`src/rtl/seg7_pkg.sv`:
```
// Seven-segment pattern constants shared by the BCD encoder and the capture block.
// Patterns are active-high, bit order {g,f,e,d,c,b,a}.
package seg7_pkg;

    localparam logic [6:0] SEG_0     = 7'h3F;
    localparam logic [6:0] SEG_1     = 7'h06;
    localparam logic [6:0] SEG_2     = 7'h5B;
    localparam logic [6:0] SEG_3     = 7'h4F;
    localparam logic [6:0] SEG_4     = 7'h66;
    localparam logic [6:0] SEG_5     = 7'h6D;
    localparam logic [6:0] SEG_6     = 7'h7D;
    localparam logic [6:0] SEG_7     = 7'h07;
    localparam logic [6:0] SEG_8     = 7'h7F;
    localparam logic [6:0] SEG_9     = 7'h6F;
    localparam logic [6:0] SEG_BLANK = 7'h00;

    localparam logic [3:0] BCD_BLANK = 4'hF;

    typedef struct packed {
        logic       illegal;
        logic [3:0] bcd;
    } seg7_dec_t;

endpackage

```
`src/rtl/sev_seg_capture_if.sv`:
```
// Seven-segment bus as seen by the capture block, plus its recovered digits.
// The master side drives the display lines; the slave side captures them.
interface sev_seg_capture_if #(
    parameter int NUM_DIGITS = 4
);
    logic [6:0]              SevenSegs;
    logic [NUM_DIGITS-1:0]   AnIn;
    logic [4*NUM_DIGITS-1:0] BCD;
    logic [NUM_DIGITS-1:0]   DigitErr;
    logic                    Update;
    logic                    Overlap;

    modport master (
        output SevenSegs, AnIn,
        input  BCD, DigitErr, Update, Overlap
    );

    modport slave (
        input  SevenSegs, AnIn,
        output BCD, DigitErr, Update, Overlap
    );

endinterface

```
`src/rtl/seg7_decode.sv`:
```
// Combinational seven-segment pattern to BCD decode.
// Blank decodes to BCD_BLANK; anything outside the table is flagged illegal.
module seg7_decode
    import seg7_pkg::*;
(
    input  logic [6:0] i_pat,
    output seg7_dec_t  o_dec
);

    always_comb begin
        o_dec.illegal = 1'b0;
        o_dec.bcd     = BCD_BLANK;
        case (i_pat)
            SEG_0:     o_dec.bcd = 4'd0;
            SEG_1:     o_dec.bcd = 4'd1;
            SEG_2:     o_dec.bcd = 4'd2;
            SEG_3:     o_dec.bcd = 4'd3;
            SEG_4:     o_dec.bcd = 4'd4;
            SEG_5:     o_dec.bcd = 4'd5;
            SEG_6:     o_dec.bcd = 4'd6;
            SEG_7:     o_dec.bcd = 4'd7;
            SEG_8:     o_dec.bcd = 4'd8;
            SEG_9:     o_dec.bcd = 4'd9;
            SEG_BLANK: o_dec.bcd = BCD_BLANK;
            default:   o_dec.illegal = 1'b1;
        endcase
    end

endmodule

```
`src/rtl/sev_seg_capture.sv`:
```
// Recovers per-digit BCD values from a multiplexed seven-segment bus,
// committing a digit only after its pattern has been stable long enough.
module sev_seg_capture
    import seg7_pkg::*;
#(
    parameter int NUM_DIGITS     = 4,
    parameter int STABLE_CYCLES  = 16,
    parameter bit SEG_ACTIVE_LOW = 1'b1
) (
    input logic              Clk,
    input logic              Rst,
    sev_seg_capture_if.slave bus
);

    localparam int CW = $clog2(STABLE_CYCLES + 1);
    localparam logic [CW-1:0] CNT_MAX = CW'(STABLE_CYCLES);
    localparam logic [6:0] SEG_IDLE_RAW = SEG_ACTIVE_LOW ? 7'h7F : 7'h00;

    logic [6:0]            r_seg_s1;
    logic [6:0]            r_seg_s2;
    logic [NUM_DIGITS-1:0] r_an_s1;
    logic [NUM_DIGITS-1:0] r_an_s2;
    logic [NUM_DIGITS-1:0] r_q_sel;
    logic [6:0]            r_q_pat;
    logic                  r_overlap;
    logic                  r_update;
    logic [NUM_DIGITS-1:0] w_act;
    logic [NUM_DIGITS-1:0] w_cmt;
    logic                  w_multi;

    // s2 already holds the active-high pattern
    always_ff @(posedge Clk) begin
        if (Rst) begin
            r_seg_s1 <= SEG_IDLE_RAW;
            r_seg_s2 <= SEG_BLANK;
            r_an_s1  <= '1;
            r_an_s2  <= '1;
        end else begin
            r_seg_s1 <= bus.SevenSegs;
            r_seg_s2 <= SEG_ACTIVE_LOW ? ~r_seg_s1 : r_seg_s1;
            r_an_s1  <= bus.AnIn;
            r_an_s2  <= r_an_s1;
        end
    end

    assign w_act   = ~r_an_s2;
    assign w_multi = (w_act & (w_act - NUM_DIGITS'(1))) != '0;

    always_ff @(posedge Clk) begin
        if (Rst) begin
            r_q_sel   <= '0;
            r_q_pat   <= SEG_BLANK;
            r_overlap <= 1'b0;
        end else begin
            r_q_sel   <= w_multi ? '0 : w_act;
            r_q_pat   <= r_seg_s2;
            r_overlap <= w_multi;
        end
    end

    for (genvar i = 0; i < NUM_DIGITS; i++) begin : g_digit
        logic [CW-1:0] r_cnt;
        logic [6:0]    r_last;
        logic          r_cmt;
        logic [3:0]    r_bcd;
        logic          r_err;
        seg7_dec_t     w_dec;

        seg7_decode u_dec (
            .i_pat (r_last),
            .o_dec (w_dec)
        );

        // r_last still holds the committed pattern on the edge after r_cmt
        always_ff @(posedge Clk) begin
            if (Rst) begin
                r_cnt  <= '0;
                r_last <= SEG_BLANK;
                r_cmt  <= 1'b0;
                r_bcd  <= BCD_BLANK;
                r_err  <= 1'b0;
            end else begin
                r_cmt <= 1'b0;
                if (r_cmt) begin
                    r_err <= w_dec.illegal;
                    if (!w_dec.illegal) begin
                        r_bcd <= w_dec.bcd;
                    end
                end
                if (r_q_sel[i]) begin
                    if (r_q_pat != r_last) begin
                        r_last <= r_q_pat;
                        r_cnt  <= CW'(1);
                        r_cmt  <= (STABLE_CYCLES == 1);
                    end else if (r_cnt != CNT_MAX) begin
                        r_cnt <= r_cnt + CW'(1);
                        r_cmt <= (r_cnt == CNT_MAX - CW'(1));
                    end
                end
            end
        end

        assign w_cmt[i]          = r_cmt;
        assign bus.BCD[4*i +: 4] = r_bcd;
        assign bus.DigitErr[i]   = r_err;
    end

    always_ff @(posedge Clk) begin
        if (Rst) begin
            r_update <= 1'b0;
        end else begin
            r_update <= |w_cmt;
        end
    end

    assign bus.Update  = r_update;
    assign bus.Overlap = r_overlap;

endmodule

```
`src/flat_wrapper.sv`:
```
// flat-port wrapper written by rule: the top's interface ports become plain ports
module sev_seg_capture_flat import seg7_pkg::*;
#(
    parameter int NUM_DIGITS     = 4,
    parameter int STABLE_CYCLES  = 16,
    parameter bit SEG_ACTIVE_LOW = 1'b1
)
  (Clk, Rst, bus_SevenSegs, bus_AnIn, bus_BCD, bus_DigitErr, bus_Update, bus_Overlap);
  sev_seg_capture_if #(.NUM_DIGITS(NUM_DIGITS)) bus_i ();
  input logic Clk;
  input logic Rst;
  input wire logic [$bits(bus_i.SevenSegs)-1:0] bus_SevenSegs;
  input wire logic [$bits(bus_i.AnIn)-1:0] bus_AnIn;
  output wire logic [$bits(bus_i.BCD)-1:0] bus_BCD;
  output wire logic [$bits(bus_i.DigitErr)-1:0] bus_DigitErr;
  output wire logic [$bits(bus_i.Update)-1:0] bus_Update;
  output wire logic [$bits(bus_i.Overlap)-1:0] bus_Overlap;
  assign bus_i.SevenSegs = bus_SevenSegs;
  assign bus_i.AnIn = bus_AnIn;
  assign bus_BCD = bus_i.BCD;
  assign bus_DigitErr = bus_i.DigitErr;
  assign bus_Update = bus_i.Update;
  assign bus_Overlap = bus_i.Overlap;
  sev_seg_capture #(.NUM_DIGITS(NUM_DIGITS), .STABLE_CYCLES(STABLE_CYCLES), .SEG_ACTIVE_LOW(SEG_ACTIVE_LOW)) u_core (.Clk(Clk), .Rst(Rst), .bus(bus_i));
endmodule
```
`config.mk`:
```
export PLATFORM = ihp-sg13g2
export DESIGN_NAME = sev_seg_capture_flat
export DESIGN_NICKNAME = d
export VERILOG_FILES = /design/src/rtl/seg7_pkg.sv /design/src/rtl/sev_seg_capture_if.sv /design/src/rtl/seg7_decode.sv /design/src/rtl/sev_seg_capture.sv /design/src/flat_wrapper.sv
export SDC_FILE = /design/constraint.sdc
export NUM_CORES = 1
export LEC_CHECK = 0
export ABC_CLOCK_PERIOD_IN_PS = 1200
export BUFFER_PORTS_ARGS = -buffer_cell sg13g2_buf_4
export CAP_MARGIN = 20
export CORE_ASPECT_RATIO = 1.1
export CORE_MARGIN = 24
export CORE_UTILIZATION = 30
export CTS_CLUSTER_SIZE = 6
export DETAILED_ROUTE_END_ITERATION = 6
export PLACE_DENSITY = 0.46
export SLEW_MARGIN = 40
export SYNTH_ARGS = -nofsm -noshare
export SYNTH_HDL_FRONTEND = slang
export SYNTH_HIERARCHICAL = 1
export SYNTH_SLANG_ARGS = --single-unit
```
`constraint.sdc`:
```
create_clock -name Clk -period 1.2 [get_ports Clk]
set_input_delay 0.18 -clock Clk [delete_from_list [all_inputs] [get_ports Clk]]
set_output_delay 0.18 -clock Clk [all_outputs]
set_load 0.01 [all_outputs]
```
==> run_results.csv, run 1 <==
group,metric,value,unit
synth,yosysSeqAreaShare,48.0,%
floorplan,core-area,35700,µm²
routing,detail-route-antenna-nets,0,
grt,antenna_found_initial,0,
routing,first_iter_violations,309,
setup_path,worst-path-buf-inv,1,
placement,placed_area,12800,µm²
grt,track_usage,4.97,%
timing,grt_setup_unrepaired,"true",
placement,dp_worst_setup_slack,-0.0338,ns
routing,wl,20.5,mm
setup_path,critPathMaxFanout,8,
grt,grt_use_metal2,12.6,%
timing,clock_skew,0.00506,ns
setup_path,cpPeakStageDelay,0.20,ns
synth,synth.avg_cell_area,15.6,µm²
final_layout,nNetsFinal,965,
placement,routabilityCongestion,0.500,
synth,yosysWarnings,8,
synth,synth.distinct_cells,35,
setup_path,cp.required,1.37,ns
timing,hold_viol,0,
power_and_ir_drop,ir_worst_vdd,0.0218,V
timing,setup_slack,0.00944,ns
final_layout,final_cell_area,13800,µm²
setup_path,startpoint_type,"flop",
setup_path,reg2reg_setup_slack,0.009,ns
final_layout,fin_cells,955,
timing,slew_headroom,91.4,%
placement,port_buffers,34,
routing,vias,5277,
setup_path,path_cells,"or3_1, or4_1, nand3_1, o21ai_1, nor2b_1, buf_2, nand2b_1, nand3_1",
setup_path,r2r_cells,8,
grt,grtUsagemetal3,7.73,%
hold_path,hold_path.class,"primary input to flop",
timing,fin_crit,1.19,ns
clock_network,holdBufCountCts,0,
clock_network,cts_made_buffers,17,
final_layout,drive_gt1_share,14.1,%
floorplan,rows,52,
grt,top_usage_layer,"Metal2",
floorplan,start_util,30.6,%
final_layout,multi_input_area,5090,µm²
setup_path,r2r_end,"u_core/g_digit[0].r_bcd[0]",
timing,drv_slew,0,
routing,post_drt_wl_per_cell,21.5,µm
timing,setup_viol,0,
timing,tightestPinTransition,0.216,ns
clock_network,cts_tree,"built",
clock_network,cts_root_buf,"buf_8",
floorplan,io_pins,35,
setup_path,cp.arrival,1.36,ns
placement,hpwl,15.9,mm
floorplan,dieArea,57000,µm²
power_and_ir_drop,power_leakage,1430,nW
grt,metal4_usage,0.0381,%
grt,gr-total-overflow,0,
final_layout,n_antenna_cell,0,
run_status,violations,"fanout limit",
hold_path,hp-start,"bus_SevenSegs[3]",
placement,dp.cells,917,
clock_network,worstSkewPairLatency,0.30,ns
final_layout,n_fill_cell,2297,
timing,max_freq,0.840,GHz
setup_path,crit_end,"u_core/g_digit[0].r_bcd[0]",
clock_network,h-tree-depth,4,
setup_path,path_common_cell,"nand3_1",
routing,vias_per_cell,5.53,
grt,grt_pass1_wl,33.3,mm
setup_path,slowest_stage,"dfrbpq_2",
floorplan,taps,0,
flow_run,maxCapViolCount,0,
setup_path,cp-startpoint,"u_core/g_digit[0].r_last[3]",
routing,drc_errors,0,
clock_network,clk_path_buf_depth,2,
setup_path,r2r_start,"u_core/g_digit[0].r_last[3]",
floorplan,fp.dieW,230,µm
setup_path,worstSetupPathType,"flop to flop",
setup_path,crit_family,"simple AND/OR/NAND/NOR gates",
final_layout,postLayoutCoreUtil,38.8,%
grt,grt_max_degree,17,
final_layout,syn_to_final_growth,26.8,%
clock_network,clk_pin_slew_worst_paths,0.03,ns
timing,drv_fanout,1,
timing,fin_crit_sh,99.2,%
grt,grt_pass1_vias,5303,
floorplan,fp.dieH,248,µm
clock_network,cts.sinks,107,
setup_path,cp.depth,8,
synth,synth-seq-cells,107,
final_layout,ff_latch_area,5280,µm²
synth,synth_area,10900,µm²
synth,syn_inst,699,
routing,drtPass1Iterations,4,
power_and_ir_drop,powerDensity,587,nW/µm²
run_status,status,"complete, but fails checks",
setup_path,end_kind,"flop",
[routing by layer]
layer	up-vias	routed length (µm)	part of all wire, %
Metal4	2	552	2.7
Metal1	2865	-	-
Metal2	2273	11300	55
Metal3	137	8650	42
Metal5	-	10	0.049
[flip-flops by register name, indices dropped and copies added (netlist names)]
name                   cells
u_core/g_digit.r_err       4
u_core/r_seg_s2            7
u_core/bus.Overlap         1
u_core/r_q_pat             7
u_core/r_an_s2             4
u_core/r_seg_s1            7
u_core/g_digit.r_cnt      20
u_core/g_digit.r_last     28
u_core/g_digit.r_cmt       4
u_core/r_q_sel             4
u_core/bus.Update          1
u_core/r_an_s1             4
u_core/g_digit.r_bcd      16
[synth_stat cells (all sizes together)]
master | count | area (µm²)
dfrbpq | 107 | 5240
nand2 | 92 | 668
nand3 | 67 | 608
a21oi | 66 | 637
o21ai | 41 | 372
buf | 38 | 437
nor2b | 38 | 359
nor2 | 35 | 254
xor2 | 31 | 450
inv | 28 | 158
nand4 | 27 | 294
or2 | 25 | 227
nand2b | 24 | 218
nor3 | 21 | 212
and2 | 13 | 118
mux2 | 8 | 147
nor4 | 8 | 142
a21o | 6 | 76.2
nand3b | 5 | 63.5
or4 | 5 | 72.6
a22oi | 4 | 43.4
and3 | 4 | 50.8
or3 | 4 | 50.8
tiehi | 1 | 7.26
xnor2 | 1 | 14.5
[report_power, final]
group | internal, W | switching, W | total, W
Clock | 0.00201 | 0.00102 | 0.00303
Combinational | 0.000131 | 0.000176 | 0.000307
Sequential | 0.00477 | 0.0000209 | 0.00479
[cells in the final DEF, fill, tap and decap left out, types with 5 or more instances in the layout]
master	instances
tiehi	107
buf_1	96
nand2_1	92
dfrbpq_1	86
nand3_1	67
a21oi_1	59
o21ai_1	41
nor2_1	35
buf_4	34
nor2b_1	33
inv_1	32
xor2_1	31
nand4_1	27
or2_1	25
nand2b_1	24
dfrbpq_2	21
buf_2	19
buf_8	18
nor3_1	17
buf_16	16
and2_1	9
a21oi_2	7
mux2_1	7
a21o_1	6
nor4_2	5
or4_1	5
nand3b_1	5
nor2b_2	5
[layout make-up]
type | instances | share of cell area [%]
flip-flops and latches | 107 | 38.1
multi-input cells | 525 | 36.8
inverters | 28 | 1.14
clock inverters | 5 | 0.197
clock buffers | 17 | 5.41
repair buffers | 166 | 12.7
tie cells | 107 | 5.61
[worst min path at each step]
| stage | to | slack (ns) | cells past startpoint |
|---|---|---|---|
| final | u_core/r_seg_s1[3] | 0.05 | 2 |
| after global routing | u_core/r_seg_s1[3] | 0.03 | 2 |
| after CTS | u_core/r_seg_s1[3] | 0.02 | 2 |
| after detailed placement | u_core/r_seg_s2[0] | 0.22 | 1 |
| after global placement | u_core/r_seg_s2[5] | 0.22 | 1 |
| after floorplan | u_core/r_seg_s2[0] | 0.22 | 1 |
[metrics by stage]
stage                     setup TNS, ns  power (W)  hold WS (ns)
after floorplan                       0    0.00501         0.219
after global placement          -0.0218    0.00513         0.220
final                                 0    0.00813        0.0532
after detailed placement         -0.120    0.00513         0.223
after CTS                             0    0.00821        0.0189
after global routing             -0.634    0.00836        0.0286
[repair_timing]
| action | in CTS | in global routing |
|---|---|---|
| setup buffers | 1 | 16 |
| endpoints found under the hold margin | 0 | 0 |
| setup endpoints to repair | 12 | 28 |
| gates resized for setup | 5 | 36 |
| gates cloned | 0 | 0 |
| pin swaps | 1 | 13 |
[cells by family (layout without fill, tap and decap cells)]
group	count (synthesis)	in the layout	synth area share, %
xor+xnor	32	32	4.25
compound gates	117	117	10.3
flops	107	107	48.0
mux	8	8	1.35
other cells	1	107	0.0665
buf+inv	66	216	5.45
simple gates	368	368	30.6
(Power assumes the default switching activity.)
==> run 2: changes to the inputs <==
--- a/config.mk
+++ b/config.mk
@@ -6,14 +6,14 @@
 export NUM_CORES = 1
 export LEC_CHECK = 0
 export ABC_CLOCK_PERIOD_IN_PS = 1200
-export BUFFER_PORTS_ARGS = -buffer_cell sg13g2_buf_4
 export CAP_MARGIN = 20
 export CORE_ASPECT_RATIO = 1.1
 export CORE_MARGIN = 24
 export CORE_UTILIZATION = 30
 export CTS_CLUSTER_SIZE = 6
 export DETAILED_ROUTE_END_ITERATION = 6
-export PLACE_DENSITY = 0.46
+export DONT_BUFFER_PORTS = 1
+export PLACE_DENSITY = 0.45
 export SLEW_MARGIN = 40
 export SYNTH_ARGS = -nofsm -noshare
 export SYNTH_HDL_FRONTEND = slang
==> run 2 against run 1 <==
Compared with the run above:
- the flow still finishes with violations (fanout limit)
- final area is 3.2% lower
- setup slack improved by 0.0087 ns
- combinational power shrank 6.5%
- utilization down 1.2 points
- critical path depth is the same
- count of clock-buffer cells in the layout stayed put
- sequential share of layout area up 1.3 points
- highest routed layer unchanged
==> run_results.csv, run 2 (synthesis gave the netlist of run 1 again) <==
group,metric,value,unit
power_and_ir_drop,ir_worst_vdd,0.0116,V
routing,first_iter_violations,331,
hold_path,hp-start,"Rst",
timing,clock_skew,0.0141,ns
timing,fin_crit_sh,98.5,%
timing,max_freq,0.846,GHz
setup_path,end_kind,"flop",
floorplan,dieArea,57000,µm²
grt,gr-total-overflow,0,
final_layout,nNetsFinal,933,
floorplan,start_util,30.6,%
setup_path,cp.required,1.38,ns
setup_path,cp-startpoint,"u_core/g_digit[0].r_last[5]",
grt,track_usage,4.84,%
clock_network,worstSkewPairLatency,0.31,ns
final_layout,syn_to_final_growth,22.8,%
setup_path,cp.arrival,1.36,ns
setup_path,crit_family,"simple AND/OR/NAND/NOR gates",
floorplan,rows,52,
floorplan,core-area,35700,µm²
final_layout,n_fill_cell,2278,
setup_path,worstSetupPathType,"flop to flop",
timing,tightestPinTransition,0.299,ns
placement,hpwl,14.5,mm
floorplan,taps,0,
final_layout,multi_input_area,5100,µm²
power_and_ir_drop,p_total,0.00813,W
setup_path,worst-path-buf-inv,1,
power_and_ir_drop,power_leakage,1450,nW
timing,drv_fanout,1,
final_layout,n_antenna_cell,0,
clock_network,clk_pin_slew_worst_paths,0.03,ns
routing,vias_per_cell,5.69,
flow_run,maxCapViolCount,0,
setup_path,cpPeakStageDelay,0.20,ns
clock_network,cts.sinks,107,
final_layout,drive_gt1_share,10.6,%
floorplan,fp.dieH,248,µm
grt,grt_max_degree,34,
timing,grt_setup_unrepaired,"true",
timing,setup_viol,0,
setup_path,slowest_stage,"dfrbpq_2",
clock_network,clk_path_buf_depth,2,
final_layout,final_cell_mix,"tiehi, nand2_1, buf_1",
grt,grt_pass1_vias,5021,
setup_path,r2r_start,"u_core/g_digit[0].r_last[5]",
final_layout,ff_latch_area,5280,µm²
timing,slew_headroom,88.1,%
routing,post_drt_wl_per_cell,22.7,µm
routing,vias,5252,
run_status,status,"complete, but fails checks",
floorplan,fp.dieW,230,µm
timing,fin_crit,1.18,ns
timing,drv_slew,0,
setup_path,critPathMaxFanout,8,
setup_path,path_cells,"or3_1, or4_1, nand3_1, o21ai_1, nor2b_1, buf_2, nand2b_1, nand3_1",
routing,drtPass1Iterations,4,
routing,wl,20.9,mm
placement,port_buffers,0,
routing,detail-route-antenna-nets,0,
grt,grt_pass1_wl,32.0,mm
final_layout,layout_commonest_cell,"tiehi",
clock_network,h-tree-depth,4,
final_layout,postLayoutCoreUtil,37.6,%
hold_path,hold_path.class,"primary input to flop",
clock_network,cts_root_buf,"buf_8",
run_status,violations,"fanout limit",
setup_path,path_common_cell,"nand3_1",
floorplan,io_pins,35,
placement,routabilityCongestion,0.512,
timing,tns,0,ns
final_layout,largest_reg_flops,28,
power_and_ir_drop,powerDensity,607,nW/µm²
final_layout,reg_top3,"u_core/g_digit.r_last (28), u_core/g_digit.r_cnt (20), u_core/g_digit.r_bcd (16)",
clock_network,cts_tree,"built",
grt,antenna_found_initial,0,
routing,drc_errors,0,
timing,hold_viol,0,
final_layout,max_flop_register,"u_core/g_digit.r_last",
setup_path,startpoint_type,"flop",
clock_network,cts_made_buffers,17,
timing,whs,0.0290,ns
[run 2: cell type report]
cell class	count	area share [%]
Clock buffer	17	5.59
Clock inverter	5	0.203
Inverter	28	1.18
Multi-Input combinational cell	525	38.0
Sequential cell	107	39.4
Tie cell	107	5.79
Timing Repair Buffer	134	9.83
[run 2: final timing paths]
kind | endpoint | slack [ns] | depth (start not counted)
max | u_core/g_digit[0].r_bcd[1] | 0.02 | 8
min | u_core/g_digit[0].r_cnt[4] | 0.03 | 3
max reg2reg | u_core/g_digit[0].r_bcd[1] | 0.02 | 8
min reg2reg | u_core/r_seg_s2[0] | 0.23 | 1
[run 2: what timing repair did]
action	4_1_cts	5_1_grt
endpoints found under the hold margin	44	0
resized for setup	5	41
gates cloned	0	0
setup endpoints to repair	8	38
hold buffers	15	0
setup buffers	0	14
pin swaps	0	13
[run 2: power breakdown]
group | switching, W | internal, W
Sequential | 0.0000218 | 0.00477
Clock | 0.00104 | 0.00201
Combinational | 0.000170 | 0.000117
Total | 0.00123 | 0.00690
[run 2: per-layer routing]
metal	routed length [µm]	GRT usage (%)	up-vias
Metal5	4	0	-
Metal4	594	0.107	3
Metal2	11400	12.3	2319
Metal1	-	-	2809
Metal3	8930	7.44	121
[run 2: stage by stage]
stage / cells / cell area [µm²] / setup slack [ns]
2_1_floorplan: 805 / 11700 / 0.0597
3_3_place_gp: 864 / 12100 / -0.00799
3_5_place_dp: 864 / 12100 / -0.0510
4_1_cts: 901 / 13100 / 0.00584
5_1_grt: 923 / 13400 / -0.0678
6_report: 923 / 13400 / 0.0182
[run 2: worst min-delay path, stage by stage]
cell and delay, ns:
nor2_1 0.03, o21ai_1 0.04, o21ai_1 0.05
==> run 3: changes to the inputs <==
--- a/config.mk
+++ b/config.mk
@@ -5,7 +5,7 @@
 export SDC_FILE = /design/constraint.sdc
 export NUM_CORES = 1
 export LEC_CHECK = 0
-export ABC_CLOCK_PERIOD_IN_PS = 1200
+export ABC_CLOCK_PERIOD_IN_PS = 1400
 export CAP_MARGIN = 20
 export CORE_ASPECT_RATIO = 1.1
 export CORE_MARGIN = 24
@@ -13,7 +13,7 @@
 export CTS_CLUSTER_SIZE = 6
 export DETAILED_ROUTE_END_ITERATION = 6
 export DONT_BUFFER_PORTS = 1
-export PLACE_DENSITY = 0.45
+export PLACE_DENSITY = 0.43
 export SLEW_MARGIN = 40
 export SYNTH_ARGS = -nofsm -noshare
 export SYNTH_HDL_FRONTEND = slang
==> constraint.sdc (replaced) <==
create_clock -name Clk -period 1.4 [get_ports Clk]
set_input_delay 0.21 -clock Clk [delete_from_list [all_inputs] [get_ports Clk]]
set_output_delay 0.21 -clock Clk [all_outputs]
set_load 0.01 [all_outputs]
==> run 3 against run 2 <==
Compared with the run above:
- the flow finishes with violations (hold timing, fanout limit)
- via count decreased by 6.1%
- final area decreased by 5.3%
- setup slack improved by 0.11 ns
- highest routed layer is now Metal4
- clock power decreased by 13%
- combinational power decreased by 25%
- first-iteration DRC count decreased by 45%
- fmax decreased by 7.1%
- count of clock-buffer cells in the layout unchanged
- largest power group unchanged
- routed wire length decreased by 5.0%
==> run_results.csv, run 3 (synthesis gave the netlist of run 1 again) <==
group,metric,value,unit
run_status,status,"complete, but fails checks",
run_status,violations,"hold timing, fanout limit",
clock_network,cts_tree,"built",
final_layout,final_cell_mix,"dfrbpq_1, tiehi, nand2_1",
floorplan,taps,0,
final_layout,ff_latch_area,5240,µm²
final_layout,max_flop_register,"u_core/g_digit.r_last",
routing,first_iter_violations,182,
final_layout,largest_reg_flops,28,
routing,detail-route-antenna-nets,0,
clock_network,clk_path_buf_depth,2,
timing,grt_setup_unrepaired,"false",
timing,fin_crit,1.27,ns
final_layout,multi_input_area,5090,µm²
grt,gr-total-overflow,0,
floorplan,start_util,30.6,%
floorplan,rows,52,
timing,drv_slew,0,
clock_network,cts_root_buf,"buf_8",
setup_path,critPathMaxFanout,8,
routing,vias_per_cell,5.77,
grt,grt_pass1_wl,31.2,mm
setup_path,cp.arrival,1.45,ns
flow_run,maxCapViolCount,0,
hold_path,hold_path.class,"primary input to flop",
power_and_ir_drop,ir_worst_vdd,0.00863,V
timing,setup_viol,0,
timing,whs,-0.0161,ns
clock_network,cts_setup_buffers,0,
routing,drc_errors,0,
floorplan,core-area,35700,µm²
timing,max_freq,0.786,GHz
placement,placed_area,11600,µm²
clock_network,clk_pin_slew_worst_paths,0.03,ns
placement,routabilityCongestion,0.460,
final_layout,n_fill_cell,2317,
clock_network,h-tree-depth,4,
timing,tightestPinTransition,0.275,ns
final_layout,n_antenna_cell,0,
timing,tns,0,ns
timing,clock_skew,0.0136,ns
floorplan,fp.dieH,248,µm
routing,drtPass1Iterations,4,
floorplan,io_pins,35,
setup_path,startpoint_type,"flop",
grt,grt_pass1_vias,4898,
setup_path,worstSetupPathType,"flop to flop",
routing,wl,19.9,mm
grt,track_usage,4.71,%
clock_network,worstSkewPairLatency,0.31,ns
timing,fin_crit_sh,90.9,%
setup_path,end_kind,"flop",
clock_network,cts.sinks,107,
routing,vias,4931,
final_layout,syn_to_final_growth,16.2,%
final_layout,reg_top3,"u_core/g_digit.r_last (28), u_core/g_digit.r_cnt (20), u_core/g_digit.r_bcd (16)",
clock_network,cts_made_buffers,17,
timing,hold_viol,13,
final_layout,final_cell_area,12700,µm²
floorplan,dieArea,57000,µm²
final_layout,drive_gt1_share,5.73,%
grt,antenna_found_initial,0,
timing,drv_fanout,1,
timing,slew_headroom,89.0,%
final_layout,nNetsFinal,865,
power_and_ir_drop,powerDensity,548,nW/µm²
placement,port_buffers,0,
floorplan,fp.dieW,230,µm
routing,post_drt_wl_per_cell,23.2,µm
power_and_ir_drop,power_leakage,1480,nW
setup_path,cp.required,1.58,ns
placement,hpwl,13.7,mm
grt,grt_max_degree,52,
[run 3: changes by cell type in the layout (fill, tap and decap cells not counted), sizes merged]
cell and change:
buf -68, dlygate4sd2 -1, dlygate4sd3 +1
[run 3: path summary, 6_finish.rpt]
kind | from | cells after the start | slack, ns | endpoint
setup reg to reg | u_core/g_digit[1].r_last[5] | 8 | 0.13 | u_core/g_digit[1].r_bcd[0]
setup / recovery | u_core/g_digit[1].r_last[5] | 8 | 0.13 | u_core/g_digit[1].r_bcd[0]
hold / removal | Rst | 1 | -0.02 | u_core/g_digit[0].r_last[2]
hold reg to reg | u_core/r_seg_s1[5] | 1 | 0.23 | u_core/r_seg_s2[5]
[run 3: layout make-up]
type | instances | area share [%]
clock buffer | 17 | 5.90
clock inverter | 5 | 0.214
inverter | 28 | 1.24
multi-input combinational | 525 | 40.1
sequential | 107 | 41.3
tie | 107 | 6.12
timing repair buffer | 66 | 5.12
[run 3: critical path, cell delays in order, from the launching register on]
cell and delay, ns:
dfrbpq_1 0.23, buf_1 0.15, and2_1 0.17, nand3_1 0.10, nand3_1 0.07, o21ai_1 0.09
nor2b_2 0.16, nand2b_1 0.11, nand3_1 0.07
[run 3: power breakdown]
part           switching, W  internal, W
clock network      0.000913      0.00172
registers         0.0000178      0.00408
logic              0.000133    0.0000812
total               0.00106      0.00589
[run 3: metrics by stage]
step           util [%]  total power [W]  worst slack [ns]  hold slack [ns]  cells
3_5_place_dp       32.6          0.00431            0.0163            0.221    814
5_1_grt            35.6          0.00718           0.00292         0.000990    855
3_3_place_gp       32.6          0.00431            0.0402            0.221    814
4_1_cts            35.4          0.00703           0.00710          0.00739    849
2_1_floorplan         -          0.00429             0.260            0.219    805
6_report           35.6          0.00695             0.128          -0.0161    855
[run 3: what timing repair did]
action	CTS	global route
gates resized for setup	0	4
endpoints found under the setup margin	0	16
hold buffers	13	2
endpoints found under the hold margin	43	1
[run 3: routing by layer]
metal	part of all wire (%)	GRT usage, %	wire, µm	vias to the layer above
Metal5	0	0	0	-
Metal4	1.4	0.00762	269	0
Metal1	-	-	-	2669
Metal2	54	11.3	10800	2185
Metal3	44	7.81	8840	77
